$ cat src/rtl/operand_fetch_if.sv
// Handshake and bus signals for operand fetch: decode-side input, register-file
// and data-memory read ports, and the execute-side output bundle.
interface operand_fetch_if;
    logic        in_valid;
    logic        in_ready;
    logic [5:0]  in_op;
    logic [1:0]  in_srctype;
    logic [3:0]  in_src;
    logic [3:0]  in_daddr;
    logic [7:0]  in_imm8;

    logic [3:0]  rf_raddr_d;
    logic [3:0]  rf_raddr_s;
    logic [15:0] rf_rdata_d;
    logic [15:0] rf_rdata_s;

    logic [15:0] dm_addr;
    logic [15:0] dm_rdata;

    logic        out_valid;
    logic        out_ready;
    logic [5:0]  out_op;
    logic [3:0]  out_daddr;
    logic [15:0] out_dval;
    logic [15:0] out_sval;
    logic        out_halt;

    modport slave (
        input  in_valid, in_op, in_srctype, in_src, in_daddr, in_imm8,
        input  rf_rdata_d, rf_rdata_s, dm_rdata, out_ready,
        output in_ready, rf_raddr_d, rf_raddr_s, dm_addr,
        output out_valid, out_op, out_daddr, out_dval, out_sval, out_halt
    );

    modport master (
        output in_valid, in_op, in_srctype, in_src, in_daddr, in_imm8,
        output rf_rdata_d, rf_rdata_s, dm_rdata, out_ready,
        input  in_ready, rf_raddr_d, rf_raddr_s, dm_addr,
        input  out_valid, out_op, out_daddr, out_dval, out_sval, out_halt
    );
endinterface

$ cat src/rtl/operand_fetch.sv
// Operand fetch stage: reads register operands, resolves the source value
// (register, immediate or data memory) and holds a bundle for execute.
module operand_fetch (
    input  logic           clk,
    input  logic           reset,
    operand_fetch_if.slave bus
);

    typedef enum logic [1:0] {
        RUN,
        MEMWAIT,
        HALTED
    } state_e;

    state_e      state_q, state_d;
    logic        out_valid_q, out_valid_d;
    logic        out_halt_q, out_halt_d;
    logic [5:0]  out_op_q, out_op_d;
    logic [3:0]  out_daddr_q, out_daddr_d;
    logic [15:0] out_dval_q, out_dval_d;
    logic [15:0] out_sval_q, out_sval_d;

    logic        is_imm8;
    logic        is_sys;
    logic        is_mem;
    logic [15:0] sval_direct;
    logic        accept;
    logic        out_xfer;
    logic        in_ready;

    assign bus.rf_raddr_d = bus.in_daddr;
    assign bus.rf_raddr_s = bus.in_src;

    // sys never issues a load; it always completes as a one-cycle bundle.
    always_comb begin
        is_imm8 = bus.in_op[5];
        is_sys  = (bus.in_op == 6'b000000);
        is_mem  = !is_imm8 && !is_sys && bus.in_srctype[1];

        sval_direct = bus.rf_rdata_s;
        if (is_imm8) begin
            sval_direct = {8'h00, bus.in_imm8};
        end else if (bus.in_srctype == 2'b01) begin
            sval_direct = {{12{bus.in_src[3]}}, bus.in_src};
        end
    end

    assign bus.dm_addr = bus.in_srctype[0] ? {12'h000, bus.in_src} : bus.rf_rdata_s;

    always_comb begin
        in_ready = 1'b0;
        if (state_q == RUN) begin
            in_ready = !out_valid_q || bus.out_ready;
        end
    end

    assign accept   = bus.in_valid && in_ready;
    assign out_xfer = out_valid_q && bus.out_ready;

    always_comb begin
        state_d     = state_q;
        out_valid_d = out_valid_q;
        out_halt_d  = out_halt_q;
        out_op_d    = out_op_q;
        out_daddr_d = out_daddr_q;
        out_dval_d  = out_dval_q;
        out_sval_d  = out_sval_q;

        unique case (state_q)
            RUN: begin
                if (accept) begin
                    out_op_d    = bus.in_op;
                    out_daddr_d = bus.in_daddr;
                    out_dval_d  = bus.rf_rdata_d;
                    out_halt_d  = is_sys;
                    if (is_mem) begin
                        out_valid_d = 1'b0;
                        state_d     = MEMWAIT;
                    end else begin
                        out_sval_d  = sval_direct;
                        out_valid_d = 1'b1;
                        if (is_sys) begin
                            state_d = HALTED;
                        end
                    end
                end else if (out_xfer) begin
                    out_valid_d = 1'b0;
                end
            end
            MEMWAIT: begin
                out_sval_d  = bus.dm_rdata;
                out_valid_d = 1'b1;
                state_d     = RUN;
            end
            HALTED: begin
                if (out_xfer) begin
                    out_valid_d = 1'b0;
                end
            end
            default: begin
                state_d = RUN;
            end
        endcase
    end

    always_ff @(posedge clk) begin
        if (reset) begin
            state_q     <= RUN;
            out_valid_q <= 1'b0;
            out_halt_q  <= 1'b0;
            out_op_q    <= '0;
            out_daddr_q <= '0;
            out_dval_q  <= '0;
            out_sval_q  <= '0;
        end else begin
            state_q     <= state_d;
            out_valid_q <= out_valid_d;
            out_halt_q  <= out_halt_d;
            out_op_q    <= out_op_d;
            out_daddr_q <= out_daddr_d;
            out_dval_q  <= out_dval_d;
            out_sval_q  <= out_sval_d;
        end
    end

    assign bus.in_ready  = in_ready;
    assign bus.out_valid = out_valid_q;
    assign bus.out_halt  = out_halt_q;
    assign bus.out_op    = out_op_q;
    assign bus.out_daddr = out_daddr_q;
    assign bus.out_dval  = out_dval_q;
    assign bus.out_sval  = out_sval_q;

endmodule

$ cat src/flat_wrapper.sv
// flat-port wrapper written by rule: the top's interface ports become plain ports
module operand_fetch_flat 
  (clk, reset, bus_in_valid, bus_in_op, bus_in_srctype, bus_in_src, bus_in_daddr, bus_in_imm8, bus_rf_rdata_d, bus_rf_rdata_s, bus_dm_rdata, bus_out_ready, bus_in_ready, bus_rf_raddr_d, bus_rf_raddr_s, bus_dm_addr, bus_out_valid, bus_out_op, bus_out_daddr, bus_out_dval, bus_out_sval, bus_out_halt);
  operand_fetch_if bus_i ();
  input  logic clk;
  input  logic reset;
  input wire logic [$bits(bus_i.in_valid)-1:0] bus_in_valid;
  input wire logic [$bits(bus_i.in_op)-1:0] bus_in_op;
  input wire logic [$bits(bus_i.in_srctype)-1:0] bus_in_srctype;
  input wire logic [$bits(bus_i.in_src)-1:0] bus_in_src;
  input wire logic [$bits(bus_i.in_daddr)-1:0] bus_in_daddr;
  input wire logic [$bits(bus_i.in_imm8)-1:0] bus_in_imm8;
  input wire logic [$bits(bus_i.rf_rdata_d)-1:0] bus_rf_rdata_d;
  input wire logic [$bits(bus_i.rf_rdata_s)-1:0] bus_rf_rdata_s;
  input wire logic [$bits(bus_i.dm_rdata)-1:0] bus_dm_rdata;
  input wire logic [$bits(bus_i.out_ready)-1:0] bus_out_ready;
  output wire logic [$bits(bus_i.in_ready)-1:0] bus_in_ready;
  output wire logic [$bits(bus_i.rf_raddr_d)-1:0] bus_rf_raddr_d;
  output wire logic [$bits(bus_i.rf_raddr_s)-1:0] bus_rf_raddr_s;
  output wire logic [$bits(bus_i.dm_addr)-1:0] bus_dm_addr;
  output wire logic [$bits(bus_i.out_valid)-1:0] bus_out_valid;
  output wire logic [$bits(bus_i.out_op)-1:0] bus_out_op;
  output wire logic [$bits(bus_i.out_daddr)-1:0] bus_out_daddr;
  output wire logic [$bits(bus_i.out_dval)-1:0] bus_out_dval;
  output wire logic [$bits(bus_i.out_sval)-1:0] bus_out_sval;
  output wire logic [$bits(bus_i.out_halt)-1:0] bus_out_halt;
  assign bus_i.in_valid = bus_in_valid;
  assign bus_i.in_op = bus_in_op;
  assign bus_i.in_srctype = bus_in_srctype;
  assign bus_i.in_src = bus_in_src;
  assign bus_i.in_daddr = bus_in_daddr;
  assign bus_i.in_imm8 = bus_in_imm8;
  assign bus_i.rf_rdata_d = bus_rf_rdata_d;
  assign bus_i.rf_rdata_s = bus_rf_rdata_s;
  assign bus_i.dm_rdata = bus_dm_rdata;
  assign bus_i.out_ready = bus_out_ready;
  assign bus_in_ready = bus_i.in_ready;
  assign bus_rf_raddr_d = bus_i.rf_raddr_d;
  assign bus_rf_raddr_s = bus_i.rf_raddr_s;
  assign bus_dm_addr = bus_i.dm_addr;
  assign bus_out_valid = bus_i.out_valid;
  assign bus_out_op = bus_i.out_op;
  assign bus_out_daddr = bus_i.out_daddr;
  assign bus_out_dval = bus_i.out_dval;
  assign bus_out_sval = bus_i.out_sval;
  assign bus_out_halt = bus_i.out_halt;
  operand_fetch u_core (.clk(clk), .reset(reset), .bus(bus_i));
endmodule
$ cat config.mk
export PLATFORM = asap7
export DESIGN_NAME = operand_fetch_flat
export DESIGN_NICKNAME = d
export VERILOG_FILES = /design/src/rtl/operand_fetch_if.sv /design/src/rtl/operand_fetch.sv /design/src/flat_wrapper.sv
export SDC_FILE = /design/constraint.sdc
export NUM_CORES = 1
export LEC_CHECK = 0
export ABC_AREA = 0
export BUFFER_PORTS_ARGS = -buffer_cell BUFx4_ASAP7_75t_R
export CAP_MARGIN = 40
export CORE_MARGIN = 1.5
export CORE_UTILIZATION = 45
export CORNER = WC
export DETAILED_ROUTE_END_ITERATION = 10
export GPL_TIMING_DRIVEN = 0
export MAX_ROUTING_LAYER = M5
export PLACE_DENSITY = 0.74
export SKIP_CTS_REPAIR_TIMING = 1
export SLEW_MARGIN = 30
export SYNTH_ARGS = -nofsm -noshare
export SYNTH_HDL_FRONTEND = slang
export SYNTH_SLANG_ARGS = --single-unit
$ cat constraint.sdc
# times in ps, capacitances in fF
create_clock -name clk -period 420 [get_ports clk]
set_clock_uncertainty 5 [all_clocks]
set_input_delay 63 -clock clk [delete_from_list [all_inputs] [get_ports clk]]
set_output_delay 63 -clock clk [all_outputs]
set_load 0.5 [all_outputs]
$ cat asap7_excerpts/config.mk
# Excerpt of asap7/config.mk
# The design's config.mk overrides what is set with ?=.
export DONT_USE_CELLS          = *x1p*_ASAP7* *xp*_ASAP7*
export DONT_USE_CELLS          += SDF* ICG*
export IO_PLACER_H             ?= M4
export IO_PLACER_V             ?= M5
export MIN_ROUTING_LAYER       ?= M2
export MIN_CLK_ROUTING_LAYER   ?= M4
export MAX_ROUTING_LAYER       ?= M7
$ cat asap7_excerpts/tech.lef
# Excerpt of asap7/lef/asap7_tech_1x_201209.lef
LAYER M1
  TYPE ROUTING ;
  DIRECTION VERTICAL ;
  PITCH 0.036 ;
  WIDTH 0.018 ;
END M1
LAYER M2
  TYPE ROUTING ;
  DIRECTION HORIZONTAL ;
  WIDTH 0.018 ;
  PITCH 0.045 0.036 ;
END M2
LAYER M3
  TYPE ROUTING ;
  DIRECTION VERTICAL ;
  PITCH 0.036 ;
  WIDTH 0.018 ;
END M3
LAYER M4
  TYPE ROUTING ;
  DIRECTION HORIZONTAL ;
  PITCH 0.048 ;
  WIDTH 0.024 ;
END M4
LAYER M5
  TYPE ROUTING ;
  DIRECTION VERTICAL ;
  PITCH 0.048 ;
  WIDTH 0.024 ;
END M5
LAYER M6
  TYPE ROUTING ;
  DIRECTION HORIZONTAL ;
  PITCH 0.064 ;
  WIDTH 0.032 ;
END M6
LAYER M7
  TYPE ROUTING ;
  DIRECTION VERTICAL ;
  PITCH 0.064 ;
  WIDTH 0.032 ;
  TYPE ROUTING ;
  DIRECTION VERTICAL ;
END M7
# Excerpt of asap7/lef/asap7sc7p5t_28_R_1x_220121a.lef
SITE asap7sc7p5t
  CLASS CORE ;
  SIZE 0.054 BY 0.270 ;
END asap7sc7p5t
$ cat asap7_excerpts/setRC.tcl
# Excerpt of asap7/setRC.tcl
# Resistance in kohm and capacitance in fF, per um of wire. Final timing uses extracted values instead.
set_layer_rc -layer M2 -resistance 4.62311E-02 -capacitance 1.84542E-01
set_layer_rc -layer M3 -resistance 3.63251E-02 -capacitance 1.53955E-01
set_layer_rc -layer M4 -resistance 2.03083E-02 -capacitance 1.89434E-01
set_layer_rc -layer M5 -resistance 1.93005E-02 -capacitance 1.71593E-01
set_layer_rc -layer M6 -resistance 1.18619E-02 -capacitance 1.76146E-01
set_layer_rc -layer M7 -resistance 1.25311E-02 -capacitance 1.47030E-01
set_wire_rc -signal -resistance 3.23151E-02 -capacitance 1.73323E-01
set_wire_rc -clock -resistance 5.13971E-02 -capacitance 1.44549E-01
$ cat asap7_excerpts/cells.lib
/* An excerpt, not the whole library; the values are those that the flow read. It holds, for a
   selection of cell families, the type with the most instances after synthesis (run 1). Some cells
   of the worst setup path after synthesis (run 1) are included. Some of that path's arcs have their
   delay table, in full. Where several tables fit an arc's edges, the slowest sets its delay; tables
   that set no delay on this path are left out. The other tables are samples, cut to their first
   index points. Units and nominal conditions, the same in each file, are given once. Everything
   else is left out. */
/* asap7/lib/NLDM/asap7sc7p5t_AO_RVT_SS_nldm_211120.lib.gz */
library (asap7sc7p5t_AO_RVT_SS_nldm_211120) {
  delay_model : table_lookup;
  capacitive_load_unit (1,ff);
  leakage_power_unit : "1pW";
  time_unit : "1ps";
  voltage_unit : "1V";
  input_threshold_pct_fall : 50;
  input_threshold_pct_rise : 50;
  nom_temperature : 100;
  nom_voltage : 0.63;
  output_threshold_pct_fall : 50;
  output_threshold_pct_rise : 50;
  slew_lower_threshold_pct_fall : 10;
  slew_lower_threshold_pct_rise : 10;
  slew_upper_threshold_pct_fall : 90;
  slew_upper_threshold_pct_rise : 90;
  operating_conditions (PVT_0P63V_100C) {
    process : 1;
    temperature : 100;
    voltage : 0.63;
  }
  cell (AO21x1_ASAP7_75t_R) {
    area : 0.08748;
    leakage_power () {
      value : 1595.57;
    }
    pin (Y) {
      direction : output;
      function : "(A1 * A2) + (B)";
    }
    pin (A1) {
      direction : input;
      capacitance : 0.514506;
    }
    pin (A2) {
      direction : input;
      capacitance : 0.528252;
    }
    pin (B) {
      direction : input;
      capacitance : 0.529141;
    }
  }
}
/* asap7/lib/NLDM/asap7sc7p5t_INVBUF_RVT_SS_nldm_220122.lib.gz */
library (asap7sc7p5t_INVBUF_RVT_SS_nldm_211120) {
  lu_table_template (delay_template_7x7_x1) {
    variable_1 : input_net_transition;
    variable_2 : total_output_net_capacitance;
  }
  cell (BUFx2_ASAP7_75t_R) {
    area : 0.0729;
    leakage_power () {
      value : 1885.9;
    }
    pin (Y) {
      direction : output;
      function : "A";
      timing () {
        related_pin : "A";
        timing_sense : positive_unate;
        timing_type : combinational;
        cell_rise (delay_template_7x7_x1) {
          index_1 ("5, 10, 20, 40, 80, 160, 320");
          index_2 ("1.44, 2.88, 5.76, 11.52, 23.04, 46.08, 92.16");
          values ( \
            "24.4071, 29.7048, 39.3654, 58.0474, 95.0163, 168.819, 316.285", \
            "26.3042, 31.6256, 41.1868, 59.9505, 96.839, 170.67, 318.201", \
            "29.897, 35.1704, 44.8399, 63.53, 100.531, 174.337, 321.807", \
            "36.702, 41.9959, 51.6744, 70.2806, 107.291, 181.112, 328.579", \
            "46.8935, 52.3365, 62.1418, 80.8792, 117.768, 191.583, 339.081", \
            "60.9308, 66.7068, 76.5867, 95.437, 132.318, 205.994, 353.48", \
            "79.8397, 86.3696, 96.8407, 115.442, 152.355, 226.391, 373.977" \
          );
        }
      }
    }
    pin (A) {
      direction : input;
      capacitance : 0.5065;
    }
  }
  cell (INVx1_ASAP7_75t_R) {
    area : 0.04374;
    leakage_power () {
      value : 707.158;
    }
    pin (Y) {
      direction : output;
      function : "!A";
    }
    pin (A) {
      direction : input;
      capacitance : 0.578766;
    }
  }
}
/* asap7/lib/NLDM/asap7sc7p5t_OA_RVT_SS_nldm_211120.lib.gz */
library (asap7sc7p5t_OA_RVT_SS_nldm_211120) {
  lu_table_template (delay_template_7x7_x1) {
    variable_1 : input_net_transition;
    variable_2 : total_output_net_capacitance;
  }
  power_lut_template (power_template_7x7_x1) {
    variable_1 : input_transition_time;
    variable_2 : total_output_net_capacitance;
  }
  cell (OA211x2_ASAP7_75t_R) {
    area : 0.11664;
    leakage_power () {
      value : 2244.72;
    }
    pin (Y) {
      direction : output;
      function : "(A1 * B * C) + (A2 * B * C)";
      timing () {
        related_pin : "C";
        timing_sense : positive_unate;
        timing_type : combinational;
        when : "(A1 * A2 * B)";
        cell_fall (delay_template_7x7_x1) {
          index_1 ("5, 10, 20, 40, 80, 160, 320");
          index_2 ("1.44, 2.88, 5.76, 11.52, 23.04, 46.08, 92.16");
          values ( \
            "55.3076, 61.622, 71.4805, 87.7391, 116.997, 173.55, 285.534", \
            "56.8892, 63.1709, 73.0247, 89.2667, 118.586, 175.052, 287.016", \
            "60.2558, 66.5479, 76.3532, 92.6877, 122.004, 178.452, 290.452", \
            "67.6786, 73.9354, 83.786, 100.105, 129.462, 185.945, 297.911", \
            "82.7357, 88.9136, 98.7675, 115.105, 144.441, 200.895, 312.886", \
            "109.168, 115.834, 126.065, 142.508, 171.878, 228.248, 340.224", \
            "146.833, 154.321, 165.662, 183.218, 213.314, 269.73, 381.673" \
          );
        }
      }
      internal_power () {
        related_pin : "C";
        when : "(!A1 * A2 * B)";
        rise_power (power_template_7x7_x1) {
          index_1 ("5, 10, 20");
          index_2 ("1.44, 2.88");
          values ( \
            "0.144204, 0.147983", \
            "0.143526, 0.147316", \
            "0.142332, 0.146423" \
          );
        }
      }
    }
    pin (A1) {
      direction : input;
      capacitance : 0.452518;
    }
    pin (A2) {
      direction : input;
      capacitance : 0.481403;
    }
    pin (B) {
      direction : input;
      capacitance : 0.364942;
    }
    pin (C) {
      direction : input;
      capacitance : 0.375156;
    }
  }
}
/* asap7/lib/NLDM/asap7sc7p5t_SEQ_RVT_SS_nldm_220123.lib */
library (asap7sc7p5t_SEQ_RVT_SS_nldm_220123) {
  lu_table_template (delay_template_7x7) {
    variable_1 : input_net_transition;
    variable_2 : total_output_net_capacitance;
  }
  power_lut_template (passive_power_template_7x1) {
    variable_1 : input_transition_time;
  }
  cell (DFFHQNx1_ASAP7_75t_R) {
    area : 0.2916;
    leakage_power () {
      value : 3148.24;
    }
    pin (QN) {
      direction : output;
      function : "IQN";
      timing () {
        related_pin : "CLK";
        timing_sense : non_unate;
        timing_type : rising_edge;
        cell_fall (delay_template_7x7) {
          index_1 ("5, 10, 20, 40, 80, 160, 320");
          index_2 ("0.72, 1.44, 2.88, 5.76, 11.52, 23.04, 46.08");
          values ( \
            "68.9433, 77.2515, 90.3294, 109.369, 140.568, 197.644, 309.42", \
            "70.7562, 79.0601, 92.1511, 111.196, 142.39, 199.458, 311.233", \
            "74.375, 82.6789, 95.7604, 114.813, 145.952, 203.077, 314.854", \
            "81.2066, 89.5065, 102.591, 121.647, 152.842, 209.916, 321.694", \
            "91.8459, 100.137, 113.216, 132.27, 163.476, 220.554, 332.333", \
            "106.723, 115.02, 128.135, 147.19, 178.431, 235.508, 347.295", \
            "127.73, 135.986, 149.019, 168.13, 199.333, 256.593, 368.331" \
          );
        }
      }
    }
    pin (CLK) {
      direction : input;
      capacitance : 0.446638;
      internal_power () {
        when : "(!D * !QN)";
        fall_power (passive_power_template_7x1) {
          index_1 ("5, 10, 20");
          values ( \
            "0.451302, 0.449199, 0.445102" \
          );
        }
      }
    }
    pin (D) {
      direction : input;
      capacitance : 0.524726;
    }
    ff (IQN,IQNN) {
      clocked_on : "CLK";
      next_state : "!D";
    }
  }
}
== Word level (Yosys, flattened, before mapping) ==
Cells that the tools add are included.
Word-level totals
  logic and storage cells: 44
  flip-flop bits (word level): 46
  bits of input ports: 76
Cells by class
  multiplexer cells: 15
  bitwise logic cells: 1
  equal/unequal tests: 6
  reductions and logical operators: 15
Operator list (count)
  16-bit 2-to-1 mux: 5
  16-bit one-hot mux with 2 select lines: 1
  6-bit zero test: 1
  2-bit 2-to-1 mux: 3
  3-bit AND reduction: 2
  2-bit by 1-bit equality test with 1-bit output (second input constant): 2
  1-bit logical AND: 4
  1-bit 2-to-1 mux: 4
  2-bit one-hot mux with 2 select lines: 1
  1-bit zero test: 3
  3-bit by 1-bit != test with 1-bit output (second input constant): 1
  1-bit one-hot mux with 3 select lines: 1
  3-bit nonzero test: 1
  2-bit equality test (second input constant): 1
  2-bit zero test: 1
  2-bit by 1-bit != test with 1-bit output (second input constant): 1
  2-bit != test (second input constant): 1
  2-bit AND reduction: 1
  2-bit nonzero test: 1
  1-bit logical OR: 1
  1-bit NOT: 1

== Longest topological paths before layout ==
Gate-level depths: netlist (run 1).
  depth after elaboration: 7
  mapped depth: 7

== Worst setup path before layout (run 1) ==
Ideal clock, no wire load.
  kind: register to register
  start: register u_core.state_q[1]
  end: register u_core.out_dval_q[5] (netlist: u_core.bus.out_dval[5])
  clock period less this slack: 399.9 ps
  arrival time: 367.4 ps
  slack: 20.1 ps
  stages on the path, launching flop included: 7
  path buffers: 3
  data required time: 387.4 ps
  cell sequence: DFFHQNx1 > OA211x2 > NAND2x1 > BUFx2 > BUFx2 > OA211x2 > BUFx2
Between the ends
  word-level cells in the longest chain between the ends: 4
RTL lines
  start: declaration: RTL line operand_fetch.sv:15  | state_e state_q, state_d;
  start signal: assignment: RTL line operand_fetch.sv:116  | state_q <= state_d;
  2-bit zero test *: RTL line operand_fetch.sv:52, operand_fetch.sv:69
  1-bit 2-to-1 mux: RTL line operand_fetch.sv:52  | if (state_q == RUN) begin
  1-bit logical AND: RTL line operand_fetch.sv:57  | assign accept = bus.in_valid && in_ready;
  2-bit AND reduction (no source line) *
  end signal: assignment: RTL line operand_fetch.sv:121  | out_dval_q <= out_dval_d;
  end: declaration: RTL line operand_fetch.sv:20  | logic [15:0] out_dval_q, out_dval_d;
Mark *: on every way between the ends. The rest lies on a longest branch, timed or not.
A chain may end at the register's enable or synchronous reset.

== Worst setup path in the final report (run 1) ==
  start: register u_core.state_q[0]
  end: output port bus_in_ready
Between the ends
  word-level cells in the longest chain between the ends: 2
RTL lines
  2-bit zero test: RTL line operand_fetch.sv:52
  1-bit 2-to-1 mux: RTL line operand_fetch.sv:52
  end: declaration: RTL line flat_wrapper.sv:17  | output wire logic [$bits(bus_i.in_ready)-1:0] bus_in_ready;
Every way passes these cells.

== The excerpt's cells in the synthesized netlist (run 1) ==
Instances and area
  BUFx2: count 51, area 3.718 sq um
  INVx1: count 48, area 2.100 sq um
  DFFHQNx1: count 46, area 13.414 sq um
  AO21x1: count 42, area 3.674 sq um
  OA211x2: count 34, area 3.966 sq um
  types not in the excerpt (19): count 95, area 10.804 sq um
  total: count 316, area 37.675 sq um

== Worst setup path after synthesis (run 1), arc by arc ==
Ideal clock, no wire load.
Start of the path
  kind: register to register
  clock arrival at the launching flip-flop: 0.0 ps
Arcs
  DFFHQNx1: arc CLK to QN, edge in and out rise to fall, slew at the input 0.0 ps, fanout 7, output load 3.86 fF, cell delay 95.0 ps
  OA211x2: arc C to Y, edge in and out fall to fall, slew at the input 64.0 ps, fanout 2, output load 1.51 fF, cell delay 77.0 ps
  NAND2x1: arc B to Y, edge in and out fall to rise, slew at the input 25.1 ps, fanout 3, output load 2.04 fF, cell delay 28.1 ps
  BUFx2: arc A to Y, edge in and out rise to rise, slew at the input 42.9 ps, fanout 10, output load 4.93 fF, cell delay 49.7 ps
  BUFx2: arc A to Y, edge in and out rise to rise, slew at the input 41.0 ps, fanout 10, output load 4.81 fF, cell delay 48.7 ps
  OA211x2: arc A2 to Y, edge in and out rise to rise, slew at the input 40.1 ps, fanout 1, output load 0.51 fF, cell delay 43.7 ps
  BUFx2: arc A to Y, edge in and out rise to rise, slew at the input 16.1 ps, fanout 1, output load 0.52 fF, cell delay 25.1 ps
End of the path
  arrival time: 367.4 ps
  data required time: 387.4 ps
  slack: 20.1 ps

==> flow_metrics.env, run 1 <==
export IMPL_dieArea_um2=148
export IMPL_mostFrequentLayoutCells="BUFx4 (140), BUFx2 (58), INVx1 (48), DFFHQNx1 (46), AO21x1 (42)"
export IMPL_synth_area_um2=37.7
export IMPL_p_sw_uw=68.4
export IMPL_pwr_share_comb_pct=35.4
export IMPL_worstRegToRegCells=7
export IMPL_r2r_slack_ps=13
export IMPL_first_pass_iters=4
export IMPL_finalMaxSlewViolations=0
export IMPL_intPower_uw=192
export IMPL_cts_sinks=46
export IMPL_layout_drive_gt1_share_pct=62.2
export IMPL_clock_path_buffers=2
export IMPL_cp_data_arrival_time_ps=339
export IMPL_min_to="u_core.bus.out_sval[3]$_SDFFE_PP0P_"
export IMPL_cts_root_buf="BUFx2"
export IMPL_pwr_share_clk_pct=20.6
export IMPL_timing_rr_end="u_core.bus.out_sval[15]$_SDFFE_PP0P_"
export IMPL_slew_headroom_pct=75.4
export IMPL_setup_tns_ps=0
export IMPL_hold_class="input port to flip-flop"
export IMPL_place_hpwl_um=861
export IMPL_grt_pass1_vias=3301
export IMPL_wl_per_cell_um=1.90
export IMPL_peakVddDrop_v=0.00171
export IMPL_synth_warnings=1
export IMPL_grt_pass1_wl_um=1600
export IMPL_crit_required_ps=352
export IMPL_cap_violations=0
export IMPL_p_total_uw=262
export IMPL_vias=3288
export IMPL_synthesis_instances=316
export IMPL_grt_overflow_total=0
export IMPL_period_share_pct=96.9
export IMPL_seq_power_share_pct=44.0
export IMPL_num_antenna_cells=0
export IMPL_startpoint_type="flip-flop"
export IMPL_layout_min_cycle_time_ps=407
export IMPL_seq_area_um2=13.4
export IMPL_layout_commonest_cell="BUFx4"
export IMPL_tightest_slew_ps=78.7
export IMPL_start_util_pct=46.3
export IMPL_routed_wl_um=1020
export IMPL_track_usage_pct=10.7
export IMPL_path_clk_slew_ps=67
export IMPL_endpoint_kind="output pin"
export IMPL_chipHeight_um=12.1
export IMPL_powerDensity_nw_per_um2=4670
export IMPL_rsz0062_at_grt="true"
export IMPL_io_pins=145
export IMPL_via_per_inst=6.10
export IMPL_grt_max_degree=16
export IMPL_setup_viol=0
export IMPL_rows=33
export IMPL_hp_start="reset"
export IMPL_cts_tree="done"
export IMPL_fmax_mhz=2460
export IMPL_cts_buffers=5
export IMPL_layout_nets=548
export IMPL_area_growth_pct=48.6
export IMPL_fill_cells=498
export IMPL_leakage_uw=0.803
export IMPL_core_area_um2=81.3
export IMPL_status="complete, no violations"
export IMPL_swShare_pct=26.1
export IMPL_hold_depth=3
export IMPL_drc_errors=0
export IMPL_place_gp_congestion=0.610
export IMPL_crit_fanout=10
export IMPL_syn_area_per_cell_um2=0.119
export IMPL_die_w_um=12.1
export IMPL_htreeDepth=2
export IMPL_syn_nets=392
export IMPL_multiInputGateArea_um2=17.9
export IMPL_insertion_delay_ps=85
export IMPL_ys_seq_area_share_pct=35.6
export IMPL_drt_iter0_markers=62
export IMPL_ys_types=24
export IMPL_hold_viol=0
export IMPL_ys_ff_latch=46
export IMPL_critPathKind="flip-flop to output pin"
export IMPL_r2r_start="u_core.state_q[0]$_SDFFE_PP0P_"
export IMPL_ant_nets=0
export IMPL_port_buffers=141
## final cells by class
class                   instances  share of cell area, %
flip-flops and latches         46                   24.0
plain buffers                  56                   8.41
repair buffers                149                   26.9
clock buffers                   6                   1.02
inverters                      49                   3.91
well taps                      66                   3.44
clock inverters                 2                  0.338
multi-input cells             165                   32.0
## power groups by stage
stage | registers, uW | logic (uW) | clock network (uW)
after floorplan | 119 | 49.2 | 0
after global placement | 119 | 88.8 | 0
after detailed placement | 119 | 89.3 | 0
after CTS | 115 | 89.7 | 54.6
after global routing | 115 | 97.5 | 57.7
final | 115 | 92.7 | 53.9
## cell usage after synthesis
master / instances / area (um^2)
AND2x2: 23 / 2.01
AND2x4: 4 / 0.583
AND3x1: 8 / 0.700
AND3x2: 1 / 0.102
AO21x1: 42 / 3.67
AO221x1: 3 / 0.437
AO222x2: 5 / 0.875
AO32x1: 3 / 0.350
AOI211x1: 11 / 1.92
BUFx12f: 1 / 0.262
BUFx2: 51 / 3.72
BUFx3: 3 / 0.262
BUFx4f: 1 / 0.117
DFFHQNx1: 46 / 13.4
INVx1: 48 / 2.10
INVx4: 1 / 0.0875
NAND2x1: 8 / 0.700
NOR2x1: 2 / 0.175
OA211x2: 34 / 3.97
OA21x2: 11 / 1.12
OAI21x1: 7 / 0.816
OR2x2: 1 / 0.0875
OR3x1: 1 / 0.0875
OR4x1: 1 / 0.102
## layer usage
| metal | vias up | wire [um] | global-route usage, % |
|---|---|---|---|
| M5 | 0 | 66 | 3.25 |
| M3 | 228 | 420 | 14.8 |
| M6 | 0 | 0 | - |
| M2 | 1641 | 378 | 16.4 |
| M7 | - | 0 | - |
| M1 | 1354 | - | - |
| M4 | 65 | 157 | 6.12 |
## registers in the layout (all words and copies together) (netlist names)
register	count
u_core.state_q	2
u_core.bus.out_op	6
u_core.bus.out_halt	1
u_core.bus.out_daddr	4
u_core.bus.out_dval	16
u_core.bus.out_valid	1
u_core.bus.out_sval	16
## stage by stage
| step | cell area [um^2] | worst slack (ps) | hold WS, ps | utilization (%) | cells |
|---|---|---|---|---|---|
| after global placement | 54.0 | -15.6 | 80.7 | 66.4 | 523 |
| after CTS | 54.7 | -75.2 | 3.34 | 67.3 | 531 |
| after floorplan | 37.7 | 20.1 | 77.5 | - | 316 |
| after global routing | 56.0 | -2.49 | 23.0 | 68.9 | 539 |
| final | 56.0 | 12.9 | 27.6 | 68.9 | 539 |
| after detailed placement | 54.0 | -17.4 | 80.8 | 66.4 | 523 |
## worst max-delay path, stage by stage (launching register included)
cell and delay (ps):
DFFHQNx1 98, OA211x2 71, BUFx6f 33, BUFx12f 28, BUFx4f 26
## cells by family (layout without fill, tap and decap cells)
kind of cell,count (synthesis),in the layout,share of synthesized area (%)
buf+inv,105,262,17.4
flops,46,46,35.6
compound gates,116,116,34.9
simple gates,49,49,12.1
## how the worst max path moves through the flow
stage / startpoint / end
floorplan: u_core.state_q[1]$_SDFFE_PP0P_ / u_core.bus.out_dval[5]$_SDFFE_PP0P_
global placement: u_core.state_q[1]$_SDFFE_PP0P_ / u_core.bus.out_dval[7]$_SDFFE_PP0P_
detailed placement: u_core.state_q[1]$_SDFFE_PP0P_ / u_core.bus.out_dval[7]$_SDFFE_PP0P_
CTS: u_core.state_q[1]$_SDFFE_PP0P_ / bus_in_ready
global route: u_core.state_q[0]$_SDFFE_PP0P_ / bus_in_ready
finish: u_core.state_q[0]$_SDFFE_PP0P_ / bus_in_ready
Power figures use the tool's default switching activity.
==> run 2: changes to the inputs <==
--- a/config.mk
+++ b/config.mk
@@ -12,7 +12,6 @@
 export CORE_UTILIZATION = 45
 export CORNER = WC
 export DETAILED_ROUTE_END_ITERATION = 10
-export GPL_TIMING_DRIVEN = 0
 export MAX_ROUTING_LAYER = M5
 export PLACE_DENSITY = 0.74
 export SKIP_CTS_REPAIR_TIMING = 1
==> run 2 against run 1 <==
Compared with the run above:
- flip-flop and latch count unchanged
- hold slack got worse by 4.9 ps
- sequential share of layout area grew 1.3 points
- via count down 4.4%
- register-to-register slack is essentially flat
- critical path depth rose by 1
- die area is the same
- global-route usage is 0.24 points lower
- clock power decreased by 5.4%
- worst setup slack better by 1.0 ps
- cell count is 6.1% lower
- largest power group unchanged
==> flow_metrics.env, run 2 (synthesized netlist as in run 1, its figures left out) <==
export IMPL_grt_pass1_wl_um=1550
export IMPL_first_pass_iters=3
export IMPL_htreeDepth=2
export IMPL_hold_class="input port to flip-flop"
export IMPL_cts_root_buf="BUFx2"
export IMPL_cts_tree="done"
export IMPL_peakVddDrop_v=0.00163
export IMPL_status="complete, no violations"
export IMPL_drt_iter0_markers=91
export IMPL_dieArea_um2=148
export IMPL_place_hpwl_um=807
export IMPL_crit_fanout=9
export IMPL_cts_sinks=46
export IMPL_r2r_slack_ps=14
export IMPL_rows=33
export IMPL_layout_nets=515
export IMPL_mostFrequentLayoutCells="BUFx4 (144), INVx1 (48), DFFHQNx1 (46), AO21x1 (42), OA211x2 (34)"
export IMPL_vias=3144
export IMPL_post_place_ws_ps=0.683
export IMPL_grt_pass1_vias=3146
export IMPL_crit_required_ps=477
export IMPL_cts_buffers=5
export IMPL_grt_overflow_total=0
export IMPL_p_total_uw=251
export IMPL_final_core_utilization_pct=65.3
export IMPL_die_w_um=12.1
export IMPL_fmax_mhz=2460
export IMPL_clock_path_buffers=2
export IMPL_setup_viol=0
export IMPL_routed_wl_um=1000
export IMPL_rsz0062_at_grt="false"
export IMPL_period_share_pct=96.7
export IMPL_core_area_um2=81.3
export IMPL_port_buffers=144
export IMPL_hold_viol=0
export IMPL_setup_tns_ps=0
export IMPL_io_pins=145
export IMPL_critPathKind="flip-flop to flip-flop"
export IMPL_layout_commonest_cell="BUFx4"
export IMPL_grt_max_degree=30
export IMPL_track_usage_pct=10.4
export IMPL_chipHeight_um=12.1
export IMPL_ant_nets=0
export IMPL_area_growth_pct=41.0
export IMPL_leakage_uw=0.749
export IMPL_drc_errors=0
export IMPL_num_antenna_cells=0
export IMPL_finalMaxSlewViolations=0
export IMPL_cp_data_arrival_time_ps=463
export IMPL_insertion_delay_ps=84
export IMPL_fill_cells=456
export IMPL_wl_per_cell_um=1.98
export IMPL_powerDensity_nw_per_um2=4720
export IMPL_endpoint_kind="flip-flop"
export IMPL_worst_slack_ps=13.9
export IMPL_startpoint_type="flip-flop"
export IMPL_start_util_pct=46.3
export IMPL_cap_violations=0
export IMPL_layout_drive_gt1_share_pct=59.3
export IMPL_slew_headroom_pct=55.6
export IMPL_path_clk_slew_ps=68
export IMPL_via_per_inst=6.21
export IMPL_tightest_slew_ps=142
export IMPL_layout_min_cycle_time_ps=406
export IMPL_place_gp_congestion=0.608
-- run 2: cell count changes in the layout (fill, tap and decap cells not counted), sizes merged --
cell	previous run	this run
INV	51	50
BUF	211	179
-- run 2: final timing paths --
check	startpoint	to	depth (start not counted)
setup / recovery	u_core.state_q[0]$_SDFFE_PP0P_	u_core.bus.out_sval[2]$_SDFFE_PP0P_	5
hold / removal	bus_rf_rdata_d[2]	u_core.bus.out_dval[2]$_SDFFE_PP0P_	2
setup reg to reg	u_core.state_q[0]$_SDFFE_PP0P_	u_core.bus.out_sval[2]$_SDFFE_PP0P_	5
hold reg to reg	u_core.bus.out_sval[4]$_SDFFE_PP0P_	u_core.bus.out_sval[4]$_SDFFE_PP0P_	1
-- run 2: area by class of cell --
type | instances | area [um^2] | area share, %
tap | 66 | 1.92 | 3.62
inverter | 49 | 2.19 | 4.12
timing repair buffer | 172 | 17.1 | 32.2
multi-input combinational | 165 | 17.8 | 33.5
clock inverter | 1 | 0.102 | 0.192
sequential | 46 | 13.4 | 25.2
clock buffer | 7 | 0.598 | 1.13
-- run 2: per-layer routing --
layer / track usage, % / vias to the layer above / wire (um)
M7: - / - / 0
M6: - / 0 / 0
M2: 17.0 / 1574 / 384
M3: 13.5 / 218 / 410
M4: 6.12 / 64 / 147
M1: - / 1288 / -
M5: 3.30 / 0 / 62
-- run 2: through the flow --
step | hold slack, ps | area, um^2 | instances
after global placement | 80.9 | 51.3 | 486
after detailed placement | 80.3 | 51.3 | 486
after CTS | -1.83 | 52.0 | 494
after global routing | 12.5 | 53.1 | 506
final | 22.7 | 53.1 | 506
after floorplan | 77.5 | 37.7 | 316
-- run 2: critical path: stages, from the launching register on --
cell and delay (ps):
DFFHQNx1 99, OA211x2 83, NAND2x2 30, OA21x2 60, BUFx2 61, OA21x2 43
-- run 2: power by group --
group          switching [uW]  internal (uW)  total [uW]
Combinational            29.7           54.3        84.6
Clock                    33.3           17.7        51.0
Sequential               2.72            112         115
==> run 3: changes to the inputs <==
--- a/config.mk
+++ b/config.mk
@@ -14,6 +14,7 @@
 export DETAILED_ROUTE_END_ITERATION = 10
 export MAX_ROUTING_LAYER = M5
 export PLACE_DENSITY = 0.74
+export REMOVE_ABC_BUFFERS = 1
 export SKIP_CTS_REPAIR_TIMING = 1
 export SLEW_MARGIN = 30
 export SYNTH_ARGS = -nofsm -noshare
==> run 3 against run 2 <==
Compared with the run above:
- critical path depth is the same
- cell area shrank 1.3%
- critical endpoint is now u_core.bus.out_sval[0]$_SDFFE_PP0P_
- routed wire length grew 1.3%
- combinational power shrank 2%
- sequential power is essentially flat
==> flow_metrics.env, run 3 (synthesized netlist as in run 1, its figures left out) <==
export IMPL_clock_path_buffers=2
export IMPL_htreeDepth=2
export IMPL_insertion_delay_ps=82
export IMPL_grt_max_degree=39
export IMPL_crit_required_ps=477
export IMPL_chipHeight_um=12.1
export IMPL_drc_errors=0
export IMPL_crit_fanout=9
export IMPL_period_share_pct=96.2
export IMPL_port_buffers=144
export IMPL_hold_class="input port to flip-flop"
export IMPL_setup_viol=0
export IMPL_highest_layer="M5"
export IMPL_finalMaxSlewViolations=0
export IMPL_vias=3262
export IMPL_r2r_slack_ps=16
export IMPL_wl_per_cell_um=2.03
export IMPL_hold_viol=0
export IMPL_route_m3_wl_um=402
export IMPL_via_per_inst=6.52
export IMPL_cpPeakStageDelay_ps=98
export IMPL_r2r_start="u_core.state_q[1]$_SDFFE_PP0P_"
export IMPL_track_usage_pct=10.7
export IMPL_tightest_slew_ps=179
export IMPL_path_cells="OA211x2 > NAND2x1 > OA21x2 > BUFx2 > OA21x2"
export IMPL_cts_tree="done"
export IMPL_post_dp_cell_area_um2=51.1
export IMPL_hold_depth=2
export IMPL_critPathKind="flip-flop to flip-flop"
export IMPL_m2_length_um=407
export IMPL_dr_wl_m4_um=153
export IMPL_layout_nets=509
export IMPL_min_to="u_core.bus.out_sval[5]$_SDFFE_PP0P_"
export IMPL_first_pass_iters=4
export IMPL_powerDensity_nw_per_um2=4650
export IMPL_grt_pass1_vias=3151
export IMPL_cts_buffers=5
export IMPL_post_place_ws_ps=14.7
export IMPL_cts_root_buf="BUFx2"
export IMPL_timing_rr_end="u_core.bus.out_sval[0]$_SDFFE_PP0P_"
export IMPL_endpoint_kind="flip-flop"
export IMPL_ant_nets=0
export IMPL_layout_drive_gt1_share_pct=58.8
export IMPL_cp_common_cell="OA21x2"
export IMPL_dieArea_um2=148
export IMPL_rows=33
export IMPL_cp_data_arrival_time_ps=462
export IMPL_startpoint_type="flip-flop"
export IMPL_cts_sinks=46
export IMPL_peakVddDrop_v=0.00144
export IMPL_worstRegToRegCells=5
export IMPL_design_area_um2=52.4
export IMPL_io_pins=145
export IMPL_hp_start="reset"
export IMPL_fmax_mhz=2470
export IMPL_place_hpwl_um=806
export IMPL_core_area_um2=81.3
export IMPL_mostFrequentLayoutCells="BUFx4 (144), INVx1 (47), DFFHQNx1 (46), AO21x1 (42), OA211x2 (34)"
export IMPL_path_clk_slew_ps=62
export IMPL_grt_pass1_wl_um=1580
export IMPL_start_util_pct=46.3
export IMPL_drt_iter0_markers=113
export IMPL_worst_slack_ps=15.9
export IMPL_cap_violations=0
export IMPL_grt_overflow_total=0
export IMPL_area_growth_pct=39.1
export IMPL_num_antenna_cells=0
export IMPL_die_w_um=12.1
export IMPL_leakage_uw=0.738
export IMPL_place_gp_congestion=0.607
export IMPL_layout_min_cycle_time_ps=404
export IMPL_slowest_stage="DFFHQNx1"
export IMPL_status="complete, no violations"
export IMPL_layout_commonest_cell="BUFx4"
export IMPL_routed_wl_um=1020
export IMPL_slew_headroom_pct=44.1
export IMPL_final_core_utilization_pct=64.5
## run 3: changes by cell type in the layout (fill, tap and decap cells not counted), sizes merged
cell	delta
BUF	-6
## run 3: worst max path at each step
stage	to	slack, ps	cells after the start	from
after floorplan	u_core.bus.out_sval[12]$_SDFFE_PP0P_	-158	5	u_core.state_q[1]$_SDFFE_PP0P_
after global placement	u_core.bus.out_sval[3]$_SDFFE_PP0P_	19	6	bus_in_op[2]
after detailed placement	u_core.bus.out_sval[4]$_SDFFE_PP0P_	15	6	bus_in_op[2]
after CTS	bus_in_ready	-58	3	u_core.state_q[1]$_SDFFE_PP0P_
after global routing	u_core.bus.out_sval[2]$_SDFFE_PP0P_	-0.9	5	u_core.state_q[1]$_SDFFE_PP0P_
final	u_core.bus.out_sval[0]$_SDFFE_PP0P_	16	5	u_core.state_q[1]$_SDFFE_PP0P_
## run 3: cell type report
type                            instances  area, um^2
Clock buffer                            7       0.510
Clock inverter                          1      0.0729
Fill cell                             459        28.9
Inverter                               49        2.20
Multi-Input combinational cell        165        17.7
Sequential cell                        46        13.4
Tap cell                               66        1.92
Timing Repair Buffer                  166        16.6
## run 3: critical path, delay by kind of cell (launching register included)
kind	cells	cell delay [ps]
AND/OR/NAND/NOR	1	32
flip-flops	1	98
buffers and inverters	1	62
AO/OA/AOI/OAI	3	183
## run 3: per-stage QoR
| step | TNS (ps) | power, uW | hold slack [ps] | cells |
|---|---|---|---|---|
| final | 0 | 244 | 5.24 | 500 |
| after detailed placement | 0 | 201 | 80.6 | 486 |
| after CTS | -58.1 | 243 | 4.48 | 494 |
| after global routing | -0.940 | 252 | 0.0347 | 500 |
| after floorplan | -3430 | 157 | 51.0 | 260 |
| after global placement | 0 | 201 | 80.8 | 486 |
## run 3: where the power goes
part	total, uW	switching [uW]	internal [uW]
clock network	45.8	31.7	14.0
registers	115	2.67	112
logic	83.2	29.5	53.1
total	244	63.9	179
## run 3: routing by layer
layer | track usage, % | vias up
M1 | - | 1276
M2 | 18.5 | 1664
M3 | 13.7 | 270
M4 | 5.75 | 52
M5 | 2.64 | 0
M6 | - | 0
M7 | - | -
